File: config.mk
export PLATFORM = asap7
export DESIGN_NAME = ddr_fifo_test_ctrl
export DESIGN_NICKNAME = d
export VERILOG_FILES = /design/src/rtl/ddr_fifo_pkg.sv /design/src/rtl/ddr_fifo_test_ctrl.sv
export SDC_FILE = /design/constraint.sdc
export NUM_CORES = 1
export LEC_CHECK = 0
export ABC_AREA = 1
export BUFFER_PORTS_ARGS = -buffer_cell BUFx2_ASAP7_75t_R
export CELL_PAD_IN_SITES_DETAIL_PLACEMENT = 1
export CELL_PAD_IN_SITES_GLOBAL_PLACEMENT = 2
export CORE_ASPECT_RATIO = 1.75
export CORE_MARGIN = 2
export CORE_UTILIZATION = 35
export CORNER = TC
export DETAILED_ROUTE_END_ITERATION = 10
export GPL_TIMING_DRIVEN = 0
export PLACE_DENSITY_LB_ADDON = 0.1
export SYNTH_ARGS = -nofsm -noshare
export SYNTH_HDL_FRONTEND = slang
export SYNTH_SLANG_ARGS = --single-unit
export TNS_END_PERCENT = 100
File: constraint.sdc
# times in ps, capacitances in fF
create_clock -name clk_i -period 328 [get_ports clk_i]
set_input_delay 0 -clock clk_i [delete_from_list [all_inputs] [get_ports clk_i]]
set_output_delay 0 -clock clk_i [all_outputs]
set_load 0.5 [all_outputs]
File: src/rtl/ddr_fifo_pkg.sv
// Shared types and constants for the DDR FIFO loopback test sequencer.
// Holds the phase encoding and the pattern wrap point.
package ddr_fifo_pkg;

    typedef enum logic [2:0] {
        IDLE   = 3'd0,
        FILL   = 3'd1,
        STREAM = 3'd2,
        DRAIN  = 3'd3,
        DONE   = 3'd4,
        FAIL   = 3'd5
    } state_e;

    localparam int          DATA_W_DEF   = 32;
    localparam logic [31:0] PATTERN_WRAP = 32'hFFFF_FFFF;

endpackage

File: src/rtl/ddr_fifo_test_ctrl.sv
// DDR FIFO loopback sequencer: drives the incrementing write pattern, paces
// fill/stream/drain, and reports pass/fail and word counts to the host.
module ddr_fifo_test_ctrl
    import ddr_fifo_pkg::*;
#(
    parameter int                DATA_W        = DATA_W_DEF,
    parameter int                LEVEL_W       = 16,
    parameter int                FILL_LEVEL    = 1024,
    parameter logic [DATA_W-1:0] RUN_WORDS     = DATA_W'(32'h0010_0000),
    parameter int                DRAIN_TIMEOUT = 4096
) (
    input  logic               clk_i,
    input  logic               rst_ni,
    input  logic               start_i,
    input  logic               stop_i,
    input  logic               fifo_full_i,
    input  logic               fifo_empty_i,
    input  logic [LEVEL_W-1:0] fifo_level_i,
    input  logic               rd_data_valid_i,
    input  logic               chk_error_i,
    output logic               wr_en_o,
    output logic [DATA_W-1:0]  wr_data_o,
    output logic               rd_en_o,
    output logic               busy_o,
    output logic               done_o,
    output logic               fail_o,
    output logic [DATA_W-1:0]  wr_cnt_o,
    output logic [DATA_W-1:0]  rd_cnt_o
);

    localparam int                 TMO_W    = $clog2(DRAIN_TIMEOUT + 1);
    localparam logic [TMO_W-1:0]   TMO_LAST = TMO_W'(DRAIN_TIMEOUT - 1);
    localparam logic [LEVEL_W-1:0] FILL_LVL = LEVEL_W'(FILL_LEVEL);
    localparam logic [DATA_W-1:0]  LAST_WR  = RUN_WORDS - 1'b1;
    localparam logic [DATA_W-1:0]  WRAP_VAL = DATA_W'(PATTERN_WRAP);

    state_e             state_q, state_d;
    logic [DATA_W-1:0]  wr_data_q, wr_data_d;
    logic [DATA_W-1:0]  wr_cnt_q, wr_cnt_d;
    logic [DATA_W-1:0]  rd_cnt_q, rd_cnt_d;
    logic [TMO_W-1:0]   tmo_q, tmo_d;
    logic               done_q, fail_q;
    logic               run_start;

    // A run may only be (re)launched from a resting phase.
    assign run_start = start_i && (state_q inside {IDLE, DONE, FAIL});

    always_ff @(posedge clk_i or negedge rst_ni) begin
        if (!rst_ni) begin
            state_q <= IDLE;
        end else begin
            state_q <= state_d;
        end
    end

    always_comb begin
        state_d = state_q;
        case (state_q)
            IDLE, DONE, FAIL: begin
                if (start_i) state_d = FILL;
            end
            FILL: begin
                if (chk_error_i)                  state_d = FAIL;
                else if (stop_i)                  state_d = DRAIN;
                else if (fifo_level_i >= FILL_LVL) state_d = STREAM;
            end
            STREAM: begin
                if (chk_error_i)                                  state_d = FAIL;
                else if (stop_i || (wr_en_o && wr_cnt_q == LAST_WR)) state_d = DRAIN;
            end
            DRAIN: begin
                if (chk_error_i) state_d = FAIL;
                else if (fifo_empty_i && (rd_cnt_q == wr_cnt_q) && !rd_data_valid_i)
                    state_d = DONE;
                else if (tmo_q == TMO_LAST) state_d = FAIL;
            end
            default: state_d = IDLE;
        endcase
    end

    // Strobes are zero-latency from registered phase and the FIFO flags.
    always_comb begin
        wr_en_o = 1'b0;
        rd_en_o = 1'b0;
        busy_o  = 1'b0;
        case (state_q)
            FILL: begin
                wr_en_o = !fifo_full_i;
                busy_o  = 1'b1;
            end
            STREAM: begin
                wr_en_o = !fifo_full_i;
                rd_en_o = !fifo_empty_i;
                busy_o  = 1'b1;
            end
            DRAIN: begin
                rd_en_o = !fifo_empty_i;
                busy_o  = 1'b1;
            end
            default: ;
        endcase
    end

    always_comb begin
        wr_data_d = wr_data_q;
        wr_cnt_d  = wr_cnt_q;
        rd_cnt_d  = rd_cnt_q;
        tmo_d     = tmo_q;
        if (run_start) begin
            wr_data_d = '0;
            wr_cnt_d  = '0;
            rd_cnt_d  = '0;
            tmo_d     = '0;
        end else begin
            if (wr_en_o) begin
                wr_data_d = (wr_data_q == WRAP_VAL) ? '0 : wr_data_q + 1'b1;
                wr_cnt_d  = wr_cnt_q + 1'b1;
            end
            if (rd_data_valid_i) rd_cnt_d = rd_cnt_q + 1'b1;
            if (state_q == DRAIN) tmo_d = rd_data_valid_i ? '0 : tmo_q + 1'b1;
        end
    end

    always_ff @(posedge clk_i or negedge rst_ni) begin
        if (!rst_ni) begin
            wr_data_q <= '0;
            wr_cnt_q  <= '0;
            rd_cnt_q  <= '0;
            tmo_q     <= '0;
            done_q    <= 1'b0;
            fail_q    <= 1'b0;
        end else begin
            wr_data_q <= wr_data_d;
            wr_cnt_q  <= wr_cnt_d;
            rd_cnt_q  <= rd_cnt_d;
            tmo_q     <= tmo_d;
            done_q    <= (state_d == DONE);
            fail_q    <= (state_d == FAIL);
        end
    end

    assign wr_data_o = wr_data_q;
    assign wr_cnt_o  = wr_cnt_q;
    assign rd_cnt_o  = rd_cnt_q;
    assign done_o    = done_q;
    assign fail_o    = fail_q;

endmodule

==> flow_summary.toml, run 1 <==
[setup_path]
slack_of_the_worst_reg_to_reg_path_ps = 4
critPathRequiredTime_ps = 386
timing.critical_path.arrival_ps = 382
worst_path_max_delay_cell = "DFFASRHQNx1"
startpoint_type = "flip-flop"
worst_r2r_endpoint = "wr_cnt_o[29]$_DFFE_PN0P_"
critPathKind = "flip-flop to flip-flop"
critical-path-max-stage-delay_ps = 73
r2r-start = "state_q[2]$_DFF_PN0_"
path_max_fanout = 10
worst-r2r-cell-count = 12
path_cells = "INVx4, NOR2x2, NAND2x2, AOI21x1, BUFx6f, NOR2x2, INVx2, BUFx6f, AND2x4, NAND2x2, OAI21x1, AOI21x1"
end_kind = "flip-flop"

[floorplanning]
floorplan.die.width_um = 18.2
num_rows = 91
area_of_the_die_um2 = 526
top_level_ports = 125
die-height_um = 28.9
floorplan.core_area_um2 = 348
initial_core_util = 0.356

[routing]
route.detailed.vias_per_inst = 6.64
mean_routed_wirelength_per_cell_um = 2.64
drt_pre_antenna_iters = 4
detail_route.wirelength_um = 3870
m4_length_um = 262
num_vias = 9728
drc = 0
routed-wl-m3_um = 2190
dr.first_iter.drc_count = 161
drtAntennaViolNets = 0
m2Wirelength_um = 1340

[placed_design]
hpwl_um = 3100
number_of_placed_instances_with_taps_included = 1392
gpl_wtd_cong = 0.569
port_buffers = 114

[pwr]
cellLeakagePower_nw = 131
powerDensity_nw_per_um2 = 10500
design_power_total_mw = 1.62
peakVddDrop_mv = 3.76

[clock_network]
insertion_delay_ps = 80
tritoncts = "built"
worst_setup_hold_path_clk_slew_ps = 12
cts-root-buf = "BUFx8"
clock_sinks = 114
ctsHtreeMaxLevel = 4
cts_inserted_buffers = 17
cts-root-to-sink-buffers = 2

[global_route]
globalRoute.totalOverflow = 0
grt_max_degree = 48
grt_pass1_vias = 9313
grt_first_pass_wirelength_um = 5640
grtUsageTotal = 0.0894

[hold_path]
min-delay-start = "fifo_level_i[11]"
hold_path_class = "input port to flip-flop"
depth_of_the_worst_hold_timing_path = 5
min_to = "state_q[1]$_DFF_PN0_"

[final_layout]
synthToLayoutAreaGrowth_pct = 24.8
antenna-diode-count = 0
final_cell_mix = "154 x BUFx2, 133 x INVx1, 131 x NAND2x1, 114 x DFFASRHQNx1, 114 x TIEHIx1"
post_layout_nonfiller_instances = 1465
design.final.nets = 1294
layout_commonest_cell = "BUFx2"
final_layout_size_suffix_gt1_frac = 0.288

[sta]
timing_worst_slew_pin_value_ps = 155
maximum_clock_rate_mhz = 3090
worst_slew_margin_rel = 0.515
layout_worst_path_cycle_share = 0.988
final-hold-violation-count = 0
clock-skew-final_ps = 6.30
maxSlewViolCount = 0
rsz0062_at_grt = "yes"
final_count_of_negative_setup_slack_endpoints = 0
period_minus_slack_ps = 324

[synth]
instance_count_of_the_mapped_netlist = 981
async_reset_ff_frac = 1.00
mean_post_synth_cell_area_um2 = 0.126
syn-cell-area_um2 = 124
synth_seq_area_share = 0.349
count_of_synthesis_stage_warnings_from_yosys = 1
most_frequently_used_flop_master_after_synthesis = "DFFASRHQNx1"
synth.distinct_cells = 40
synth.ff_latch_count = 114

[flow_run]
drv.max_cap_violation_count = 0

[outcome]
outcome = "complete, no violations"
==> cells in the mapped netlist, drive strengths merged (18+ instances only) <==
| library cell | number | area [um2] |
|---|---|---|
| DFFASRHQN | 114 | 43.2 |
| NOR2 | 114 | 10.5 |
| OAI21 | 48 | 5.60 |
| OA21 | 23 | 2.35 |
| INV | 154 | 7.06 |
| OR3 | 18 | 1.57 |
| AO21 | 46 | 4.02 |
| NAND2 | 139 | 12.5 |
| AND2 | 37 | 3.30 |
| AND3 | 88 | 8.09 |
| AOI21 | 35 | 4.08 |
| NAND3 | 29 | 4.91 |
| BUF | 39 | 3.30 |
==> power breakdown <==
group | leakage (nW) | total, mW | switching, mW | internal (mW)
Combinational | 104 | 0.675 | 0.415 | 0.260
Clock | 10.8 | 0.643 | 0.215 | 0.428
Sequential | 16.3 | 0.304 | 0.0212 | 0.283
==> worst max path at each step <==
stage | endpoint | depth (start not counted) | startpoint
final | wr_cnt_o[29]$_DFFE_PN0P_ | 12 | state_q[2]$_DFF_PN0_
after CTS | wr_data_o[31]$_DFFE_PN0P_ | 11 | state_q[2]$_DFF_PN0_
after global placement | wr_data_o[16]$_DFFE_PN0P_ | 11 | state_q[2]$_DFF_PN0_
after detailed placement | wr_data_o[16]$_DFFE_PN0P_ | 11 | state_q[2]$_DFF_PN0_
after global routing | wr_cnt_o[29]$_DFFE_PN0P_ | 12 | state_q[2]$_DFF_PN0_
after floorplan | wr_cnt_o[23]$_DFFE_PN0P_ | 10 | state_q[2]$_DFF_PN0_
==> worst max-delay path: cells and delay by family, from the launching register on <==
kind                   cells  cell delay [ps]
buffers and inverters      4               82
DFF                        1               73
AOI/OAI and AO/OA          3               51
and+or+nand+nor            5               88
==> stage by stage <==
step,setup TNS [ps],hold slack (ps),utilization,area [um2],setup WS (ps)
2_1_floorplan,0,-21.2,-,129,14.7
4_1_cts,-10.6,2.60,0.441,153,-5.56
3_5_place_dp,-457,19.4,0.412,143,-37.5
5_1_grt,-12.2,2.98,0.445,155,-5.21
6_report,0,5.03,0.445,155,3.90
3_3_place_gp,-442,53.0,0.410,142,-35.9
==> flip-flops by register name, indices dropped and copies added (netlist names) <==
signal     count
rd_cnt_o      32
fail_o         1
wr_cnt_o      32
wr_data_o     32
state_q        3
done_o         1
tmo_q         13
==> cell type report <==
class,instances,area (um2)
inverter,154,7.09
tap,182,5.31
sequential,114,43.2
timing repair buffer,157,12.9
multi-input combinational,673,70.5
buffer,39,3.40
tie,114,4.99
fill,2398,193
clock buffer,26,6.66
clock inverter,6,0.496
==> per-layer routing <==
metal / vias up / share of wire / GRT usage
M1: 3634 / - / -
M2: 5671 / 0.34 / 0.168
M3: 360 / 0.57 / 0.212
M4: 63 / 0.068 / 0.0284
M5: 0 / 0.021 / 0.0189
M6: 0 / 0 / 0
M7: - / 0 / 0
==> timing repair <==
action | 4_1_cts | 5_1_grt
resized for setup | 7 | 6
setup buffers | 16 | 10
pin swaps | 8 | 8
endpoints found under the setup margin | 56 | 23
endpoints found under the hold margin | 74 | 0
cloned | 0 | 0
hold buffers | 15 | 0
==> logic make-up (layout without fill, tap and decap cells) <==
logic type,Yosys count,in the layout,synth area share
flops,114,114,0.349
compound gates,183,183,0.166
other cells,1,114,0.000353
xor+xnor,23,23,0.0299
simple gates,467,467,0.371
buf+inv,193,382,0.0836
Note: power is estimated with default switching activity, not from simulation.
==> run 2, diff against run 1 <==
- ABC_AREA: 1 -> unset
- clock period: 328 -> 290 ps (I/O delays scaled with it)
==> flow_summary.toml, run 2 <==
[pwr]
power.switching_fraction = 0.321
sequentialPowerShare = 0.213
peakVddDrop_mv = 5.66
p_switching_uw = 525
cellLeakagePower_nw = 137
combPwrFrac = 0.326
share_clk_of_total_power = 0.461
powerDensity_nw_per_um2 = 11900
cellInternalPower_mw = 1.11

[routing]
route.detailed.vias_per_inst = 6.45
dr.first_iter.drc_count = 119
detail_route.wirelength_um = 3070
m4_length_um = 257
routed-wl-m3_um = 1720
drt_pre_antenna_iters = 4
m2Wirelength_um = 985
drtAntennaViolNets = 0
drc = 0
mean_routed_wirelength_per_cell_um = 2.49
num_vias = 7948

[synth]
synthDominantAreaCellType = "DFFASRHQNx1"
synth_area_leaders = "DFFASRHQNx1 45%, XNOR2x2 9.8%, AND2x2 5.0%"
async_reset_ff_frac = 1.00
synth_seq_area_share = 0.447
synth.distinct_cells = 35
synth_top_cell_area_share = 0.447
synth.ff_latch_count = 114
mean_post_synth_cell_area_um2 = 0.143
synthMostInstantiatedCell = "DFFASRHQNx1"
instance_count_of_the_mapped_netlist = 675
count_of_synthesis_stage_warnings_from_yosys = 1
most_frequently_used_flop_master_after_synthesis = "DFFASRHQNx1"
syn-cell-area_um2 = 96.8
synth.cells.most_frequent = "114 x DFFASRHQNx1, 107 x INVx1, 59 x XNOR2x2"

[clock_network]
ctsHtreeMaxLevel = 4
cts_inserted_buffers = 17
tritoncts = "built"
worst_setup_hold_path_clk_slew_ps = 12
cts-root-to-sink-buffers = 2
insertion_delay_ps = 80
cts-root-buf = "BUFx8"
clock_sinks = 114

[setup_path]
critPathRequiredTime_ps = 348
worst_path_max_delay_cell = "DFFASRHQNx1"
critPathKind = "flip-flop to flip-flop"
critical-path-top-cell-by-count = "OR4x1"
r2r-start = "wr_data_o[0]$_DFFE_PN0P_"
critical-path-max-stage-delay_ps = 67
end_kind = "flip-flop"
critical_path.top_delay_family = "simple AND/OR/NAND/NOR gates"
timing.critical_path.arrival_ps = 407
path_max_fanout = 5
worst-r2r-cell-count = 7
startpoint_type = "flip-flop"
path_cells = "OR4x1, OR5x1, BUFx3, AO211x2, OR4x1, XNOR2x2, AND2x2"
worst_r2r_endpoint = "wr_data_o[23]$_DFFE_PN0P_"
path_buf_inv = 1
slack_of_the_worst_reg_to_reg_path_ps = -59

[hold_path]
depth_of_the_worst_hold_timing_path = 6
min_to = "state_q[2]$_DFF_PN0_"
min-delay-start = "start_i"
hold_path_class = "input port to flip-flop"

[floorplanning]
num_rows = 80
initial_core_util = 0.359
floorplan.die.width_um = 16.6
top_level_ports = 125
area_of_the_die_um2 = 431
floorplan.core_area_um2 = 269
die-height_um = 26.0

[sta]
layout_worst_path_cycle_share = 1.21
timing_worst_slew_pin_value_ps = 115
period_minus_slack_ps = 349
worst_slew_margin_rel = 0.640
clock-skew-final_ps = 7.72
maximum_clock_rate_mhz = 2860
worst_slack_ps = -59.5
rsz0062_at_grt = "yes"
maxSlewViolCount = 0
final_count_of_negative_setup_slack_endpoints = 85
final-hold-violation-count = 0

[flow_run]
drv.max_cap_violation_count = 0

[placed_design]
dpl_worst_slack_ps = -90.6
gpl_wtd_cong = 0.564
hpwl_um = 2290
port_buffers = 114

[outcome]
failed_checks = "setup timing"
outcome = "finished, violations left"

[final_layout]
synthToLayoutAreaGrowth_pct = 42.6
design.final.nets = 1084
antenna-diode-count = 0
final_core_utilization = 0.512
final_layout_size_suffix_gt1_frac = 0.457
layout_commonest_cell = "BUFx2"
final_cell_mix = "141 x BUFx2, 114 x DFFASRHQNx1, 114 x TIEHIx1, 109 x BUFx3, 103 x INVx1"

[global_route]
grt_pass1_vias = 7798
globalRoute.totalOverflow = 0
grtUsageTotal = 0.0848
grt_max_degree = 39
grt_first_pass_wirelength_um = 4520
run 2: routing by layer:
layer / share of wire / up-vias / track usage
M2: 0.32 / 4574 / 0.148
M5: 0.035 / 0 / 0.0282
M3: 0.56 / 372 / 0.198
M7: 0 / - / 0
M1: - / 2925 / -
M4: 0.084 / 77 / 0.0353
M6: 0 / 0 / 0
run 2: worst max-delay path by stage:
stage	slack [ps]	depth (start not counted)	startpoint	to
2_1_floorplan	-67	6	wr_data_o[12]$_DFFE_PN0P_	wr_data_o[31]$_DFFE_PN0P_
3_3_place_gp	-87	6	wr_data_o[12]$_DFFE_PN0P_	wr_data_o[31]$_DFFE_PN0P_
3_5_place_dp	-91	6	wr_data_o[12]$_DFFE_PN0P_	wr_data_o[31]$_DFFE_PN0P_
4_1_cts	-56	6	wr_data_o[5]$_DFFE_PN0P_	wr_data_o[27]$_DFFE_PN0P_
5_1_grt	-67	7	wr_data_o[0]$_DFFE_PN0P_	wr_data_o[23]$_DFFE_PN0P_
6_report	-59	7	wr_data_o[0]$_DFFE_PN0P_	wr_data_o[23]$_DFFE_PN0P_
run 2: timing repair:
action,4_1_cts,5_1_grt
setup endpoints to repair,99,84
resized for setup,47,26
pin swaps,52,56
gates cloned,1,0
setup buffers,94,30
hold buffers,19,0
endpoints found under the hold margin,68,0
run 2: per-stage QoR:
stage,area (um2),power (mW),hold slack [ps],setup TNS [ps],instances
2_1_floorplan,102,0.665,-21.2,-1482,788
3_3_place_gp,115,0.770,21.7,-3355,1062
3_5_place_dp,116,0.779,11.1,-3553,1065
4_1_cts,135,1.62,4.10,-2094,1209
5_1_grt,138,1.69,5.01,-2887,1233
6_report,138,1.64,7.58,-2373,1233
run 2: final cells by class:
type | instances | area [um2]
Buffer | 23 | 2.25
Clock buffer | 27 | 7.17
Clock inverter | 5 | 0.394
Fill cell | 1834 | 131
Inverter | 107 | 4.84
Multi-Input combinational cell | 425 | 47.7
Sequential cell | 114 | 43.2
Tap cell | 160 | 4.67
Tie cell | 114 | 4.99
Timing Repair Buffer | 258 | 22.8
run 2: logic make-up (layout without fill, tap and decap cells):
group                     after synthesis  count (layout)  share of synthesized area
buffers and inverters                 135             420                     0.0695
xor gates and xnor gates               73              73                      0.121
DFF                                   114             114                      0.447
AOI/OAI and AO/OA                      78              78                     0.0979
other                                   1             114                   0.000452
and+or+nand+nor                       274             274                      0.264
run 2: worst reg2reg max path, stage by stage (launching register included):
cell         delay [ps]
DFFASRHQNx1          67
OR4x1                48
OR5x1                65
BUFx3                30
AO211x2              30
OR4x1                42
XNOR2x2              30
AND2x2               19
run 2: power groups by stage:
stage	logic, mW	clock network [mW]	registers, mW
5_1_grt	0.558	0.781	0.351
2_1_floorplan	0.303	0	0.362
3_5_place_dp	0.406	0	0.373
6_report	0.533	0.754	0.349
4_1_cts	0.516	0.762	0.348
3_3_place_gp	0.398	0	0.372
==> run 3, diff against run 2 <==
- PLACE_DENSITY: unset -> 0.89
- PLACE_DENSITY_LB_ADDON: 0.1 -> unset
==> flow_summary.toml, run 3 (synthesis results as in run 2) <==
[sta]
timing_worst_slew_pin_value_ps = 128
maxSlewViolCount = 0
rsz0062_at_grt = "yes"
worst_slew_margin_rel = 0.599
final-hold-violation-count = 0
layout_worst_path_cycle_share = 1.20
period_minus_slack_ps = 348
worst_slack_ps = -58.5
final_count_of_negative_setup_slack_endpoints = 78
maximum_clock_rate_mhz = 2870
clock-skew-final_ps = 7.82

[global_route]
grt_pass1_vias = 7595
grtUsageTotal = 0.0825
globalRoute.totalOverflow = 0
grt_max_degree = 49
grt_first_pass_wirelength_um = 4430

[floorplanning]
floorplan.die.width_um = 16.6
num_rows = 80
die-height_um = 26.0
top_level_ports = 125
floorplan.core_area_um2 = 269
area_of_the_die_um2 = 431
initial_core_util = 0.359

[pwr]
sequentialPowerShare = 0.212
p_switching_uw = 526
cellLeakagePower_nw = 140
peakVddDrop_mv = 4.77
combPwrFrac = 0.333
powerDensity_nw_per_um2 = 11800
design_power_total_mw = 1.64
power.switching_fraction = 0.321
share_clk_of_total_power = 0.455
cellInternalPower_mw = 1.11

[routing]
m4_length_um = 260
drc = 0
m2Wirelength_um = 990
drt_pre_antenna_iters = 4
detail_route.wirelength_um = 2970
num_vias = 7981
route.detailed.vias_per_inst = 6.43
drtAntennaViolNets = 0
routed-wl-m3_um = 1650
highest-signal-layer = "M5"
mean_routed_wirelength_per_cell_um = 2.39
dr.first_iter.drc_count = 115

[setup_path]
critPathKind = "flip-flop to flip-flop"
startpoint_type = "flip-flop"
end_kind = "flip-flop"
critPathRequiredTime_ps = 347
path_max_fanout = 5
timing.critical_path.arrival_ps = 405

[final_layout]
final_cell_mix = "139 x BUFx2, 115 x BUFx3, 114 x DFFASRHQNx1, 114 x TIEHIx1, 102 x INVx1"
final_layout_size_suffix_gt1_frac = 0.463
fillerInstances = 1832
layout_commonest_cell = "BUFx2"
synthToLayoutAreaGrowth_pct = 43.6
final_core_utilization = 0.516
antenna-diode-count = 0
seqCellArea_um2 = 43.2
postLayoutCellArea_um2 = 139
multi_input_comb_area_um2 = 47.8
design.final.nets = 1092

[flow_run]
drv.max_cap_violation_count = 0

[outcome]
outcome = "finished, violations left"
failed_checks = "setup timing"

[hold_path]
hold_path_class = "input port to flip-flop"

[clock_network]
clock_sinks = 114
ctsHtreeMaxLevel = 4
insertion_delay_ps = 81
tritoncts = "built"
cts-root-buf = "BUFx8"
cts-root-to-sink-buffers = 2
worst_setup_hold_path_clk_slew_ps = 12
cts_inserted_buffers = 17

[placed_design]
hpwl_um = 2120
gpl_wtd_cong = 0.564
port_buffers = 114
dpl_cell_area_um2 = 116
==> run 3: changes by cell type in the layout (fill, tap and decap cells not counted), moves of 2 or more <==
cell,previous run,this run
BUFx6f,26,32
BUFx8,7,3
BUFx3,109,115
BUFx2,141,139
BUFx16f,18,16
INVx2,1,3
INVx4,4,1
BUFx10,4,6
==> run 3: power by group through the flow <==
stage | sequential [mW] | clock [mW] | combinational [mW]
final | 0.348 | 0.746 | 0.545
after global routing | 0.349 | 0.767 | 0.570
after CTS | 0.348 | 0.749 | 0.511
after detailed placement | 0.371 | 0 | 0.404
after global placement | 0.370 | 0 | 0.397
after floorplan | 0.362 | 0 | 0.303
==> run 3: what timing repair did <==
action | CTS | global route
pin swaps | 67 | 55
hold endpoints to repair | 81 | 0
setup buffers | 99 | 39
hold buffers | 16 | 0
cloned | 0 | 0
endpoints found under the setup margin | 93 | 90
gates resized for setup | 48 | 24
==> run 3: per-layer routing <==
layer  track usage  vias up
M7               0        -
M6               0        0
M5          0.0209        0
M4          0.0325       56
M3           0.191      412
M2           0.153     4574
M1               -     2939
==> run 3: final cells by class <==
| class | count | share of cell area |
|---|---|---|
| multi-input cells | 425 | 0.344 |
| flip-flops and latches | 114 | 0.311 |
| repair buffers | 265 | 0.169 |
| clock buffers | 27 | 0.0506 |
| tie cells | 114 | 0.0359 |
| inverters | 107 | 0.0347 |
| well taps | 160 | 0.0336 |
| plain buffers | 24 | 0.0186 |
| clock inverters | 5 | 0.00283 |
==> run 3: through the flow <==
stage	TNS, ps	worst slack [ps]	hold slack, ps	instances
6_report	-2090	-58.5	4.40	1241
4_1_cts	-2026	-58.6	0.275	1209
2_1_floorplan	-1482	-67.4	-21.2	788
3_5_place_dp	-3371	-92.1	14.0	1064
3_3_place_gp	-3204	-89.9	20.3	1062
5_1_grt	-2543	-68.5	2.68	1241
==> run 3: final timing paths <==
| check | start | end | slack [ps] | cells past startpoint |
|---|---|---|---|---|
| min in group asynchronous | rst_ni | tmo_q[2]$_DFFE_PN0P_ | 5 | 5 |
| worst min register to register | tmo_q[11]$_DFFE_PN0P_ | tmo_q[11]$_DFFE_PN0P_ | 64 | 1 |
| max in group asynchronous | rst_ni | wr_cnt_o[11]$_DFFE_PN0P_ | 130 | 7 |
| worst max-delay path | wr_data_o[1]$_DFFE_PN0P_ | wr_data_o[23]$_DFFE_PN0P_ | -58 | 7 |
| worst max register to register | wr_data_o[1]$_DFFE_PN0P_ | wr_data_o[23]$_DFFE_PN0P_ | -58 | 7 |
| worst min-delay path | chk_error_i | state_q[1]$_DFF_PN0_ | 4 | 6 |
==> run 3: worst max-delay path, cell delays in order (launching register included) <==
cell,delay (ps)
DFFASRHQNx1,67
OR4x1,49
OR5x1,64
BUFx3,27
AO211x2,30
OR4x1,41
XNOR2x2,30
AND2x2,19
